===== config.mk =====
export PLATFORM = ihp-sg13g2
export DESIGN_NAME = frac_clk_div_prog
export DESIGN_NICKNAME = d
export VERILOG_FILES = /design/src/rtl/frac_clk_div_prog.sv
export SDC_FILE = /design/constraint.sdc
export NUM_CORES = 1
export LEC_CHECK = 0
export ABC_AREA = 1
export BUFFER_PORTS_ARGS = -buffer_cell sg13g2_buf_2
export CAP_MARGIN = 20
export CELL_PAD_IN_SITES_DETAIL_PLACEMENT = 1
export CELL_PAD_IN_SITES_GLOBAL_PLACEMENT = 1
export CORE_MARGIN = 20
export CORE_UTILIZATION = 47
export CTS_CLUSTER_SIZE = 7
export DETAILED_ROUTE_END_ITERATION = 8
export GPL_ROUTABILITY_DRIVEN = 0
export PLACE_DENSITY_LB_ADDON = 0.12
export REMOVE_ABC_BUFFERS = 1
export SLEW_MARGIN = 30
export SYNTH_ARGS = -nofsm -noshare
export SYNTH_HDL_FRONTEND = slang
export SYNTH_SLANG_ARGS = --single-unit

===== constraint.sdc =====
create_clock -name clk_in -period 4.3 [get_ports clk_in]
set_input_delay 0.86 -clock clk_in [delete_from_list [all_inputs] [get_ports clk_in]]
set_output_delay 0.86 -clock clk_in [all_outputs]
set_load 0.005 [all_outputs]

===== src/rtl/frac_clk_div_prog.sv =====
// frac_clk_div_prog
// Runtime-programmable fractional clock divider: f_out = f_in / (INT + FRAC/DEN).
// Each output period is INT or INT+1 clk_in cycles long. A first-order
// accumulator picks the length at the start of every period. Odd periods can
// hold the high phase for an extra half cycle through a negedge-registered copy.
// A new configuration goes into a shadow register first. It takes effect only at
// a period boundary, or straight away when the divider is idle.
module frac_clk_div_prog #(
    parameter int unsigned W        = 8,
    parameter int unsigned DEF_INT  = 8,
    parameter int unsigned DEF_FRAC = 7,
    parameter int unsigned DEF_DEN  = 10,
    parameter bit          ODD_HALF = 1'b1
) (
    input  logic         clk_in,
    input  logic         rst,
    input  logic         enable_i,
    input  logic [W-1:0] cfg_int_i,
    input  logic [W-1:0] cfg_frac_i,
    input  logic [W-1:0] cfg_den_i,
    input  logic         cfg_load_i,
    output logic         cfg_ack_o,
    output logic         cfg_err_o,
    output logic         period_start_o,
    output logic         clk_out_o
);

    // Period length and accumulator need one extra bit (INT+1 may reach 2^W).
    localparam int unsigned PW = W + 1;

    typedef enum logic [0:0] {
        ST_IDLE = 1'b0,
        ST_RUN  = 1'b1
    } state_t;

    typedef struct packed {
        logic [W-1:0] int_part;
        logic [W-1:0] frac;
        logic [W-1:0] den;
    } cfg_t;

    localparam cfg_t DEF_CFG = {W'(DEF_INT), W'(DEF_FRAC), W'(DEF_DEN)};

    // A configuration is usable only if INT >= 2, DEN >= 1 and FRAC < DEN.
    function automatic logic cfg_valid(input cfg_t c);
        logic ok_int;
        logic ok_den;
        logic ok_frac;
        ok_int  = (c.int_part >= W'(2));
        ok_den  = (c.den >= W'(1));
        ok_frac = (c.frac < c.den);
        return ok_int & ok_den & ok_frac;
    endfunction

    // ------------------------------------------------------------------
    // State
    // ------------------------------------------------------------------
    state_t        state_q,  state_d;
    logic [PW-1:0] cnt_q,    cnt_d;
    logic [PW-1:0] len_q,    len_d;
    logic [PW-1:0] acc_q,    acc_d;
    cfg_t          act_q,    act_d;
    cfg_t          shadow_q, shadow_d;
    logic          pend_q,   pend_d;
    logic          clk_hi_q, clk_hi_d;
    logic          ps_q,     ps_d;
    logic          ack_q,    ack_d;
    logic          err_q,    err_d;
    logic          alive_q;
    logic          neg_q;

    // ------------------------------------------------------------------
    // Combinational helpers
    // ------------------------------------------------------------------
    logic          last_s;
    logic          start_s;
    logic          apply_s;
    cfg_t          use_cfg_s;
    cfg_t          load_cfg_s;
    logic [PW-1:0] base_acc_s;
    logic [PW-1:0] sum_s;
    logic          long_s;

    assign last_s     = (cnt_q == (len_q - PW'(1)));
    assign load_cfg_s = {cfg_int_i, cfg_frac_i, cfg_den_i};

    // A period that starts together with a config apply uses the new
    // config and begins from a cleared accumulator.
    assign use_cfg_s  = apply_s ? shadow_q : act_q;
    assign base_acc_s = apply_s ? {PW{1'b0}} : acc_q;
    assign sum_s      = base_acc_s + {1'b0, use_cfg_s.frac};
    assign long_s     = (sum_s >= {1'b0, use_cfg_s.den});

    // FSM next state, and the period-start and config-apply decisions.
    always_comb begin
        state_d = state_q;
        start_s = 1'b0;
        apply_s = 1'b0;
        case (state_q)
            ST_IDLE: begin
                // When idle, a pending config is applied on the next edge,
                // whether or not a period starts on that edge.
                apply_s = pend_q;
                if (enable_i) begin
                    start_s = 1'b1;
                    state_d = ST_RUN;
                end else begin
                    state_d = ST_IDLE;
                end
            end
            ST_RUN: begin
                if (last_s) begin
                    if (enable_i) begin
                        start_s = 1'b1;
                        apply_s = pend_q;
                        state_d = ST_RUN;
                    end else begin
                        state_d = ST_IDLE;
                    end
                end else begin
                    state_d = ST_RUN;
                end
            end
            default: begin
                state_d = ST_IDLE;
            end
        endcase
    end

    // Period datapath: cycle counter, chosen period length, accumulator and
    // active config.
    always_comb begin
        cnt_d = cnt_q;
        len_d = len_q;
        acc_d = acc_q;
        act_d = act_q;
        if (apply_s) begin
            act_d = shadow_q;
            acc_d = {PW{1'b0}};
        end else begin
            act_d = act_q;
        end
        if (start_s) begin
            cnt_d = {PW{1'b0}};
            len_d = {1'b0, use_cfg_s.int_part} + PW'(long_s);
            acc_d = long_s ? (sum_s - {1'b0, use_cfg_s.den}) : sum_s;
        end else if ((state_q == ST_RUN) && !last_s) begin
            cnt_d = cnt_q + PW'(1);
        end else begin
            cnt_d = cnt_q;
        end
    end

    // Shadow config capture, pending flag, and rejection of invalid loads.
    always_comb begin
        shadow_d = shadow_q;
        pend_d   = pend_q;
        err_d    = 1'b0;
        if (apply_s) begin
            pend_d = 1'b0;
        end else begin
            pend_d = pend_q;
        end
        if (cfg_load_i) begin
            if (cfg_valid(load_cfg_s)) begin
                shadow_d = load_cfg_s;
                pend_d   = 1'b1;
            end else begin
                err_d = 1'b1;
            end
        end else begin
            shadow_d = shadow_q;
        end
    end

    // Next values of the registered outputs: high for the first floor(P/2) cycles.
    always_comb begin
        ps_d     = start_s;
        ack_d    = apply_s;
        clk_hi_d = 1'b0;
        if (state_d == ST_RUN) begin
            clk_hi_d = (cnt_d < {1'b0, len_d[PW-1:1]});
        end else begin
            clk_hi_d = 1'b0;
        end
    end

    // State register with synchronous active-low reset.
    always_ff @(posedge clk_in) begin
        if (!rst) begin
            state_q  <= ST_IDLE;
            cnt_q    <= {PW{1'b0}};
            len_q    <= PW'(DEF_INT);
            acc_q    <= {PW{1'b0}};
            act_q    <= DEF_CFG;
            shadow_q <= DEF_CFG;
            pend_q   <= 1'b0;
            clk_hi_q <= 1'b0;
            ps_q     <= 1'b0;
            ack_q    <= 1'b0;
            err_q    <= 1'b0;
            alive_q  <= 1'b0;
        end else begin
            state_q  <= state_d;
            cnt_q    <= cnt_d;
            len_q    <= len_d;
            acc_q    <= acc_d;
            act_q    <= act_d;
            shadow_q <= shadow_d;
            pend_q   <= pend_d;
            clk_hi_q <= clk_hi_d;
            ps_q     <= ps_d;
            ack_q    <= ack_d;
            err_q    <= err_d;
            alive_q  <= 1'b1;
        end
    end

    // Half-cycle extension: copy of the high phase for odd periods, taken on negedge.
    always_ff @(negedge clk_in) begin
        if (!rst) begin
            neg_q <= 1'b0;
        end else begin
            neg_q <= clk_hi_q & len_q[0] & ODD_HALF;
        end
    end

    // alive_q drops at the reset edge, so a pending half-cycle extension is
    // masked at once and no runt pulse is left before the next negedge.
    assign clk_out_o      = clk_hi_q | (neg_q & alive_q);
    assign period_start_o = ps_q;
    assign cfg_ack_o      = ack_q;
    assign cfg_err_o      = err_q;

endmodule

==> Yosys cells after proc, flatten, opt, wreduce, memory -nomap -nowiden <==
Index checks and enable logic that the tools add are counted.
{ "op_classes": {"n_bitwise": 6, "magnitude_cmp": 5, "addsub": 5, "reduce_logical": 5, "n_mux": 20, "n_eq_ne": 1} }
{ "op_table": {"columns": ["cell", "n"], "rows": [
  ["$mux 9", 6],
  ["$mux 24", 1],
  ["$mux 1", 10],
  ["$add 8x1->9", 1],
  ["$add 9x1->9 const B", 1],
  ["$add 9x8->9", 1],
  ["$eq 9x9->1", 1],
  ["$ge 9x8->1", 1],
  ["$lt 9x8->1", 1],
  ["$sub 9x1->9 const B", 1],
  ["$sub 9x8->9", 1],
  ["$ge 8x1->1 const B", 1],
  ["$ge 8x2->1 const B", 1],
  ["$lt 8x8->1", 1],
  ["$pmux 1 s2", 3],
  ["$reduce_and 2->1", 3],
  ["$and 1x1->1", 4],
  ["$logic_and 1x1->1", 1],
  ["$logic_not 1->1", 1],
  ["$not 1->1", 1],
  ["$or 1x1->1", 1]
]} }
{ "word_totals": {"in_bits": 28, "word_cells": 60, "ff_bits": 83} }

==> Depth between registers and ports, before layout <==
Gate-level depths: netlist of the first run.
{ "logic_depth": {"word_depth": 10, "ltp_mapped": 49, "ltp_nobuf": 48} }

==> impl_metrics.toml, run 1 <==
[placed_design]
io_buffers = 31
place_area_mm2 = 0.00984
dpl.hpwl_mm = 14.8
place_inst = 793

[status]
outcome = "complete, but fails checks"
violations = "fanout limit"

[synthesis]
synth_flop_cell = "dfrbpq_1"
ys_warn_count = 1
yosysTopAreaCellShare_pct = 45.5
avgSynthCellArea_um2 = 13.3
ys_ff_latch = 83
synthCells = 672
ys_types = 31
yosysTopAreaCell = "dfrbpq_1"
yosysSeqAreaShare_pct = 45.5
synth_area_leaders = "dfrbpq_1 46%, nand2_1 8.6%, a21oi_1 7.3%"
syn_area_mm2 = 0.00894

[clock_tree]
cts_buffer_depth = 2
cts_tree = "done"
htree_num_levels = 4
clock-sinks = 83
clk_latency_ps = 340
clk_pin_slew_worst_paths_ps = 40
root_buffer = "buf_4"
cts_buffers = 17

[setup_path]
crit_fanout = 6
cpMostUsedCell = "nand2_2"
cp.arrival_ps = 4180
end_kind = "register"
worstSetupPathType = "register to register"
startpoint_type = "register"
slowest_delay_ps = 210
slowest_stage = "dfrbpq_2"
cp_top_family = "simple AND/OR/NAND/NOR gates"
crit_buf_inv = 3
required_ps = 4520

[routing]
drtAntennaViolNets = 0
num_vias = 4576
routedWlPerCell_um = 22.2
first_iter_violations = 217
drt-pass1-iter-count = 4
finalWirelength_mm = 18.7
drt_drc_violations_left = 0
wl_metal2_mm = 11.0
wl_metal4_um = 501
routed-wl-metal3_mm = 7.22
via_per_inst = 5.42

[die]
ios = 32
num_tap_cells = 0
rows = 35
start_util_pct = 49.2
die_h_um = 178
fp.dieW_um = 178
die-area_mm2 = 0.0316
core-area_mm2 = 0.0182

[finish]
final_util_pct = 57.9
layout_common_cells = "109 x inv_1, 100 x nand2_1, 83 x tiehi"
instances_no_fill = 844
nFillCells = 1359
antenna_cells = 0
final_area_mm2 = 0.0105
final_common_cell = "inv_1"
drive_above_1_share_pct = 13.0
syn2layout_area_growth_pct = 17.7
fin_nets = 861

[global_routing]
overflow = 0
grt_pass1_wl_mm = 29.9
grt.total_usage_pct = 8.30
antenna_found_initial = 0
grt_pass1_vias = 4711
grt_max_degree = 17

[job]
drv_cap = 0

[timing]
finalCritPeriodShare_pct = 91.9
tightest_slew_ps = 263
hold-worst-slack_ps = 291
skew_ps = 12.0
drv_fanout = 1
period_needed_ps = 3950
relSlewSlack_pct = 89.5
setup_viol = 0
hold_viol = 0
final_max_slew_viol_count = 0
max_freq_ghz = 0.253

[power_and_ir_drop]
worst_ir_drop_vdd_mv = 9.37
clkPwrFrac_pct = 22.6
switchingPower_w = 0.000643
leakage_nw = 426
p_sw_share_pct = 28.2
power_density_mw_per_mm2 = 217
power_frac_seq_pct = 50.0
intPower_w = 0.00164
combPwrFrac_pct = 27.4

[min_path]
hp-class = "register to register"
path summary, 6_finish.rpt:
path | start | end | slack, ps | depth (start not counted)
min | shadow_q[6] | shadow_q[6] | 290 | 2
max | len_q[1] | clk_hi_q | 350 | 41
min reg2reg | shadow_q[6] | shadow_q[6] | 290 | 2
max reg2reg | len_q[1] | clk_hi_q | 350 | 41
synthesized netlist by cell type, drive strengths merged (6+ instances only):
master	n
a21oi	72
a22oi	6
buf	26
dfrbpq	83
inv	99
nand2	137
nand2b	8
nand3	43
nor2	92
nor2b	8
nor3	8
o21ai	53
xnor2	12
xor2	7
layer usage:
layer | vias up | GRT usage, % | share of wire (%)
Metal2 | 2057 | 22.8 | 59
Metal5 | - | 0 | 0.15
Metal4 | 3 | 0 | 2.7
Metal1 | 2455 | - | -
Metal3 | 61 | 11.7 | 39
through the flow:
step	setup slack (ps)	setup TNS [ps]	power [W]
floorplan	-4.67	-4.67	0.00156
global placement	401	0	0.00169
detailed placement	97.6	0	0.00172
CTS	70.5	0	0.00224
global route	-50.9	-50.9	0.00240
finish	348	0	0.00228
power by group through the flow:
stage | clock network, W | registers [W] | logic (W)
after floorplan | 0.00000173 | 0.00114 | 0.000412
after global placement | 0.00000173 | 0.00115 | 0.000542
after detailed placement | 0.00000173 | 0.00115 | 0.000567
after CTS | 0.000525 | 0.00114 | 0.000574
after global routing | 0.000560 | 0.00114 | 0.000701
final | 0.000515 | 0.00114 | 0.000626
flip-flops by register name, summed over array words and instances (netlist names):
| name | count |
|---|---|
| cnt_q | 9 |
| act_q | 24 |
| shadow_q | 24 |
| cfg_err_o | 1 |
| state_q | 1 |
| cfg_ack_o | 1 |
| pend_q | 1 |
| acc_q | 9 |
| clk_hi_q | 1 |
| period_start_o | 1 |
| len_q | 9 |
| neg_q | 1 |
| alive_q | 1 |
worst min-delay path: stages (launching register included):
cell	delay (ps)
dfrbpq_1	170
inv_1	40
a21oi_1	50
what timing repair did:
| item | in CTS | in global routing |
|---|---|---|
| gates resized for setup | 0 | 18 |
| endpoints found under the setup margin | 0 | 11 |
| endpoints found under the hold margin | 0 | 0 |
| hold buffers | 0 | 0 |
| setup buffers | 0 | 21 |
cell type report:
cell class                      instances  area, um2  share of cell area [%]
Multi-Input combinational cell        463       4140                    39.3
Inverter                               98        543                    5.16
Clock inverter                         14       76.2                   0.725
Sequential cell                        83       4070                    38.7
Tie cell                               83        602                    5.73
Clock buffer                           17        392                    3.73
Timing Repair Buffer                   86        697                    6.62
kinds of logic after synthesis:
family | share of synthesized area [%]
AOI/OAI and AO/OA | 13.8
xor gates and xnor gates | 3.09
buffers and inverters | 8.59
DFF | 45.5
other | 0.0812
and+or+nand+nor | 28.9
(Power assumes the default switching activity.)
==> run 2: changes to the inputs <==
==> constraint.sdc (replaced) <==
create_clock -name clk_in -period 4.3 [get_ports clk_in]
set_input_delay 1.29 -clock clk_in [delete_from_list [all_inputs] [get_ports clk_in]]
set_output_delay 1.29 -clock clk_in [all_outputs]
set_load 0.005 [all_outputs]
==> run 2 against run 1 <==
  * The flow still finishes with violations (fanout limit)
  * Non-clock buffer count is the same
  * Final area is essentially flat
  * Wire length is essentially flat
  * Worst hold slack gained 3.0 ps
  * Sequential cell count is the same
  * Largest cell class unchanged
  * Largest power group unchanged
  * Highest routed layer unchanged
==> impl_metrics.toml, run 2 (synthesis gave the netlist of run 1 again) <==
[routing]
first_iter_violations = 191
drtAntennaViolNets = 0
drt_drc_violations_left = 0
via_per_inst = 5.40
routedWlPerCell_um = 22.2
num_vias = 4557
finalWirelength_mm = 18.7
drt-pass1-iter-count = 4

[timing]
final_max_slew_viol_count = 0
drv_fanout = 1
hold_viol = 0
setup_viol = 0
fin_tns_setup_ps = 0
tightest_slew_ps = 244
skew_ps = 10.2
relSlewSlack_pct = 90.3

[die]
rows = 35
die-area_mm2 = 0.0316
core-area_mm2 = 0.0182
fp.dieW_um = 178
start_util_pct = 49.2
ios = 32
num_tap_cells = 0
die_h_um = 178

[power_and_ir_drop]
leakage_nw = 428
worst_ir_drop_vdd_mv = 2.77
power_density_mw_per_mm2 = 215
fin_total_pwr_w = 0.00227

[status]
violations = "fanout limit"
outcome = "complete, but fails checks"

[job]
drv_cap = 0

[setup_path]
required_ps = 3010
slowest_delay_ps = 170
slowest_stage = "dfrbpq_1"
rrSetupSlack_ps = 240
startpoint_type = "register"
cp.arrival_ps = 2820
cp_cell_sequence = "a21o_1, buf_2"
crit_fanout = 1
end_kind = "output port"
worstSetupPathType = "register to output port"

[finish]
largestRegisters = "act_q: 24 flops, shadow_q: 24 flops"
syn2layout_area_growth_pct = 17.7
final_common_cell = "inv_1"
drive_above_1_share_pct = 13.0
antenna_cells = 0
layout_common_cells = "109 x inv_1, 100 x nand2_1, 84 x nor2_1"
fin_nets = 861
final_area_mm2 = 0.0105

[global_routing]
grt.total_usage_pct = 8.01
antenna_found_initial = 0
grt_max_degree = 17
grt_pass1_wl_mm = 29.2
overflow = 0
grt_pass1_vias = 4657

[clock_tree]
cts_buffer_depth = 2
htree_num_levels = 4
cts_buffers = 17
cts_tree = "done"
clk_pin_slew_worst_paths_ps = 30
hold_buffers = 0
clk_latency_ps = 330
root_buffer = "buf_4"
clock-sinks = 83

[placed_design]
io_buffers = 31
dpl.hpwl_mm = 14.5
place_area_mm2 = 0.00984

[min_path]
hp-class = "register to register"
==> run 2: changes by cell type in the layout (fill, tap and decap cells not counted) <==
| cell | previous run | this run |
|---|---|---|
| nor2_2 | 12 | 8 |
| nor2_1 | 80 | 84 |
| dfrbpq_1 | 80 | 81 |
| buf_2 | 32 | 35 |
| buf_1 | 52 | 47 |
| buf_4 | 3 | 5 |
| dfrbpq_2 | 3 | 2 |
==> run 2: layout make-up <==
class                           instances  area, um2
Clock buffer                           17        392
Fill cell                            1349       7640
Tie cell                               83        602
Sequential cell                        83       4070
Timing Repair Buffer                   86        717
Inverter                               98        543
Multi-Input combinational cell        463       4120
Clock inverter                         14       76.2
==> run 2: metrics by stage <==
stage | cells | utilization [%] | hold slack [ps] | setup WS, ps
6_report | 844 | 57.9 | 294 | 192
3_5_place_dp | 793 | 54.2 | 288 | -32.0
4_1_cts | 824 | 56.8 | 298 | 137
2_1_floorplan | 728 | - | 268 | -322
5_1_grt | 844 | 57.9 | 309 | -92.7
3_3_place_gp | 793 | 54.2 | 282 | 140
==> run 2: power breakdown <==
part | switching, W | internal [W] | total [W]
Clock | 0.000215 | 0.000290 | 0.000505
Combinational | 0.000388 | 0.000228 | 0.000616
Sequential | 0.0000235 | 0.00112 | 0.00114
==> run 2: routing by layer <==
layer   track usage (%)  wire [um]  up-vias
Metal2             21.5      10900     2037
Metal3             11.6       7230       65
Metal5                0         65        -
Metal1                -          -     2450
Metal4            0.159        490        5
==> run 2: final timing paths <==
| kind | start | endpoint | cells after the start |
|---|---|---|---|
| worst max-delay path | neg_q | clk_out_o | 2 |
| worst min-delay path | shadow_q[18] | shadow_q[18] | 2 |
| worst max register to register | len_q[1] | clk_hi_q | 44 |
| worst min register to register | shadow_q[18] | shadow_q[18] | 2 |
==> run 2: worst max-delay path: cells and delay by family (launching register included) <==
| family | cells | cell delay, ps |
|---|---|---|
| DFF | 1 | 170 |
| AOI/OAI and AO/OA | 1 | 100 |
| buffers and inverters | 1 | 70 |
==> run 2: what timing repair did <==
item | in CTS | in global routing
resized for setup | 0 | 16
pin swaps | 1 | 11
endpoints found under the setup margin | 1 | 10
setup buffers | 1 | 20
hold endpoints to repair | 0 | 0
==> run 3: changes to the inputs <==
--- a/config.mk
+++ b/config.mk
@@ -7,10 +7,10 @@
 export LEC_CHECK = 0
 export ABC_AREA = 1
 export BUFFER_PORTS_ARGS = -buffer_cell sg13g2_buf_2
-export CAP_MARGIN = 20
+export CAP_MARGIN = 10
 export CELL_PAD_IN_SITES_DETAIL_PLACEMENT = 1
 export CELL_PAD_IN_SITES_GLOBAL_PLACEMENT = 1
-export CORE_MARGIN = 20
+export CORE_MARGIN = 30
 export CORE_UTILIZATION = 47
 export CTS_CLUSTER_SIZE = 7
 export DETAILED_ROUTE_END_ITERATION = 8
==> run 3 against run 2 <==
  * Total power is 0.76% higher
  * Die area is 24% higher
  * Core utilization is 0.63 points lower
  * Worst hold slack better by 3.1 ps
  * Clock skew is 2.2 ps higher
  * Setup slack worse by 7.2 ps
  * Sequential share of layout area is 0.66 points lower
  * Global-route usage is 1.5 points lower
  * Via count is 0.90% higher
  * The run still ends with fanout limit unresolved
  * Largest cell class unchanged
==> impl_metrics.toml, run 3 (synthesis gave the netlist of run 1 again) <==
[min_path]
hp-class = "register to register"
min_from = "shadow_q[11]"

[die]
die-area_mm2 = 0.0392
core-area_mm2 = 0.0187
ios = 32
rows = 36
fp.dieW_um = 198
start_util_pct = 47.8
die_h_um = 198
num_tap_cells = 0

[power_and_ir_drop]
worst_ir_drop_vdd_mv = 3.05
leakage_nw = 445
fin_total_pwr_w = 0.00228
power_density_mw_per_mm2 = 213

[global_routing]
antenna_found_initial = 0
grt_max_degree = 17
grt.total_usage_pct = 6.52
grt_pass1_wl_mm = 29.5
grt_pass1_vias = 4649
overflow = 0

[setup_path]
crit_path_end = "clk_hi_q"
cp.arrival_ps = 4340
startpoint_type = "register"
worstSetupPathType = "register to register"
rrSetupSlack_ps = 180
slowest_delay_ps = 220
slowest_stage = "nand4_1"
timing.rr.end = "clk_hi_q"
worstSetupStartpoint = "len_q[0]"
end_kind = "register"
crit_fanout = 7
cpMostUsedCell = "nand2_2"
required_ps = 4520
r2r-start = "len_q[0]"
reg2reg_depth = 43

[clock_tree]
clk_latency_ps = 340
clk_pin_slew_worst_paths_ps = 40
cts_buffers = 17
clock-sinks = 83
cts_buffer_depth = 2
htree_num_levels = 4
root_buffer = "buf_4"
cts_tree = "done"
hold_buffers = 0

[timing]
fin_tns_setup_ps = 0
setup_slack_ps = 185
finalCritPeriodShare_pct = 95.7
skew_ps = 12.3
tightest_slew_ps = 368
hold_viol = 0
rsz0062_at_grt = "yes"
relSlewSlack_pct = 85.3
setup_viol = 0
max_freq_ghz = 0.243
final_max_slew_viol_count = 0
drv_fanout = 1
period_needed_ps = 4120

[finish]
final_area_mm2 = 0.0107
fin_nets = 882
largestRegisters = "act_q: 24 flops, shadow_q: 24 flops"
antenna_cells = 0
final_common_cell = "inv_1"
drive_above_1_share_pct = 13.4
instances_no_fill = 865
syn2layout_area_growth_pct = 19.8
layout_common_cells = "108 x inv_1, 98 x nand2_1, 83 x tiehi"

[routing]
first_iter_violations = 180
via_per_inst = 5.32
finalWirelength_mm = 19.4
routedWlPerCell_um = 22.4
drtAntennaViolNets = 0
num_vias = 4598
drt-pass1-iter-count = 4
drt_drc_violations_left = 0

[placed_design]
place_inst = 796
place_area_mm2 = 0.00987
dpl.hpwl_mm = 14.9
place_ws_ps = 31.3
io_buffers = 31

[status]
violations = "fanout limit"
outcome = "complete, but fails checks"

[job]
drv_cap = 0
-- run 3: cell types whose count changed in the layout (fill, tap and decap cells not counted), moves of 2 or more --
| cell | delta |
|---|---|
| nor2_2 | +4 |
| nand2_1 | -2 |
| buf_2 | -2 |
| buf_4 | -2 |
| buf_1 | +24 |
| nand2_2 | +2 |
| nor2_1 | -4 |
-- run 3: final cells by class --
type	count	area, um2
Timing Repair Buffer	107	867
Tie cell	83	602
Multi-Input combinational cell	463	4150
Clock inverter	14	76.2
Sequential cell	83	4070
Fill cell	1407	7980
Clock buffer	17	392
Inverter	98	544
-- run 3: timing repair --
action,4_1_cts,5_1_grt
endpoints found under the setup margin,0,9
resized for setup,0,26
setup buffers,0,40
-- run 3: metal layers --
metal   wire, um  track usage, %  vias to the layer above
Metal2     12200            18.0                     2066
Metal1         -               -                     2488
Metal3      6990            9.03                       44
Metal5         0               0                        -
Metal4       192               0                        0
-- run 3: power by group --
group          total [W]  internal (W)  switching, W
sequential       0.00114       0.00112     0.0000212
combinational   0.000631      0.000240      0.000391
clock           0.000510      0.000291      0.000219
-- run 3: through the flow --
stage / util, % / hold WS [ps]
floorplan: - / 268
global placement: 52.8 / 284
detailed placement: 52.8 / 289
CTS: 55.3 / 299
global route: 57.3 / 317
finish: 57.3 / 297
-- run 3: how the worst min path moves through the flow --
| stage | end | slack (ps) | depth (start not counted) |
|---|---|---|---|
| detailed placement | shadow_q[11] | 290 | 2 |
| global route | shadow_q[6] | 320 | 2 |
| CTS | shadow_q[11] | 300 | 2 |
| finish | shadow_q[11] | 300 | 2 |
| floorplan | shadow_q[0] | 270 | 2 |
| global placement | shadow_q[16] | 280 | 2 |
-- run 3: worst max-delay path, delay by kind of cell (launching register included) --
kind,cells,cell delay (ps)
simple gates,37,3130
buf+inv,3,300
flops,1,200
xor+xnor,1,180
compound gates,2,160
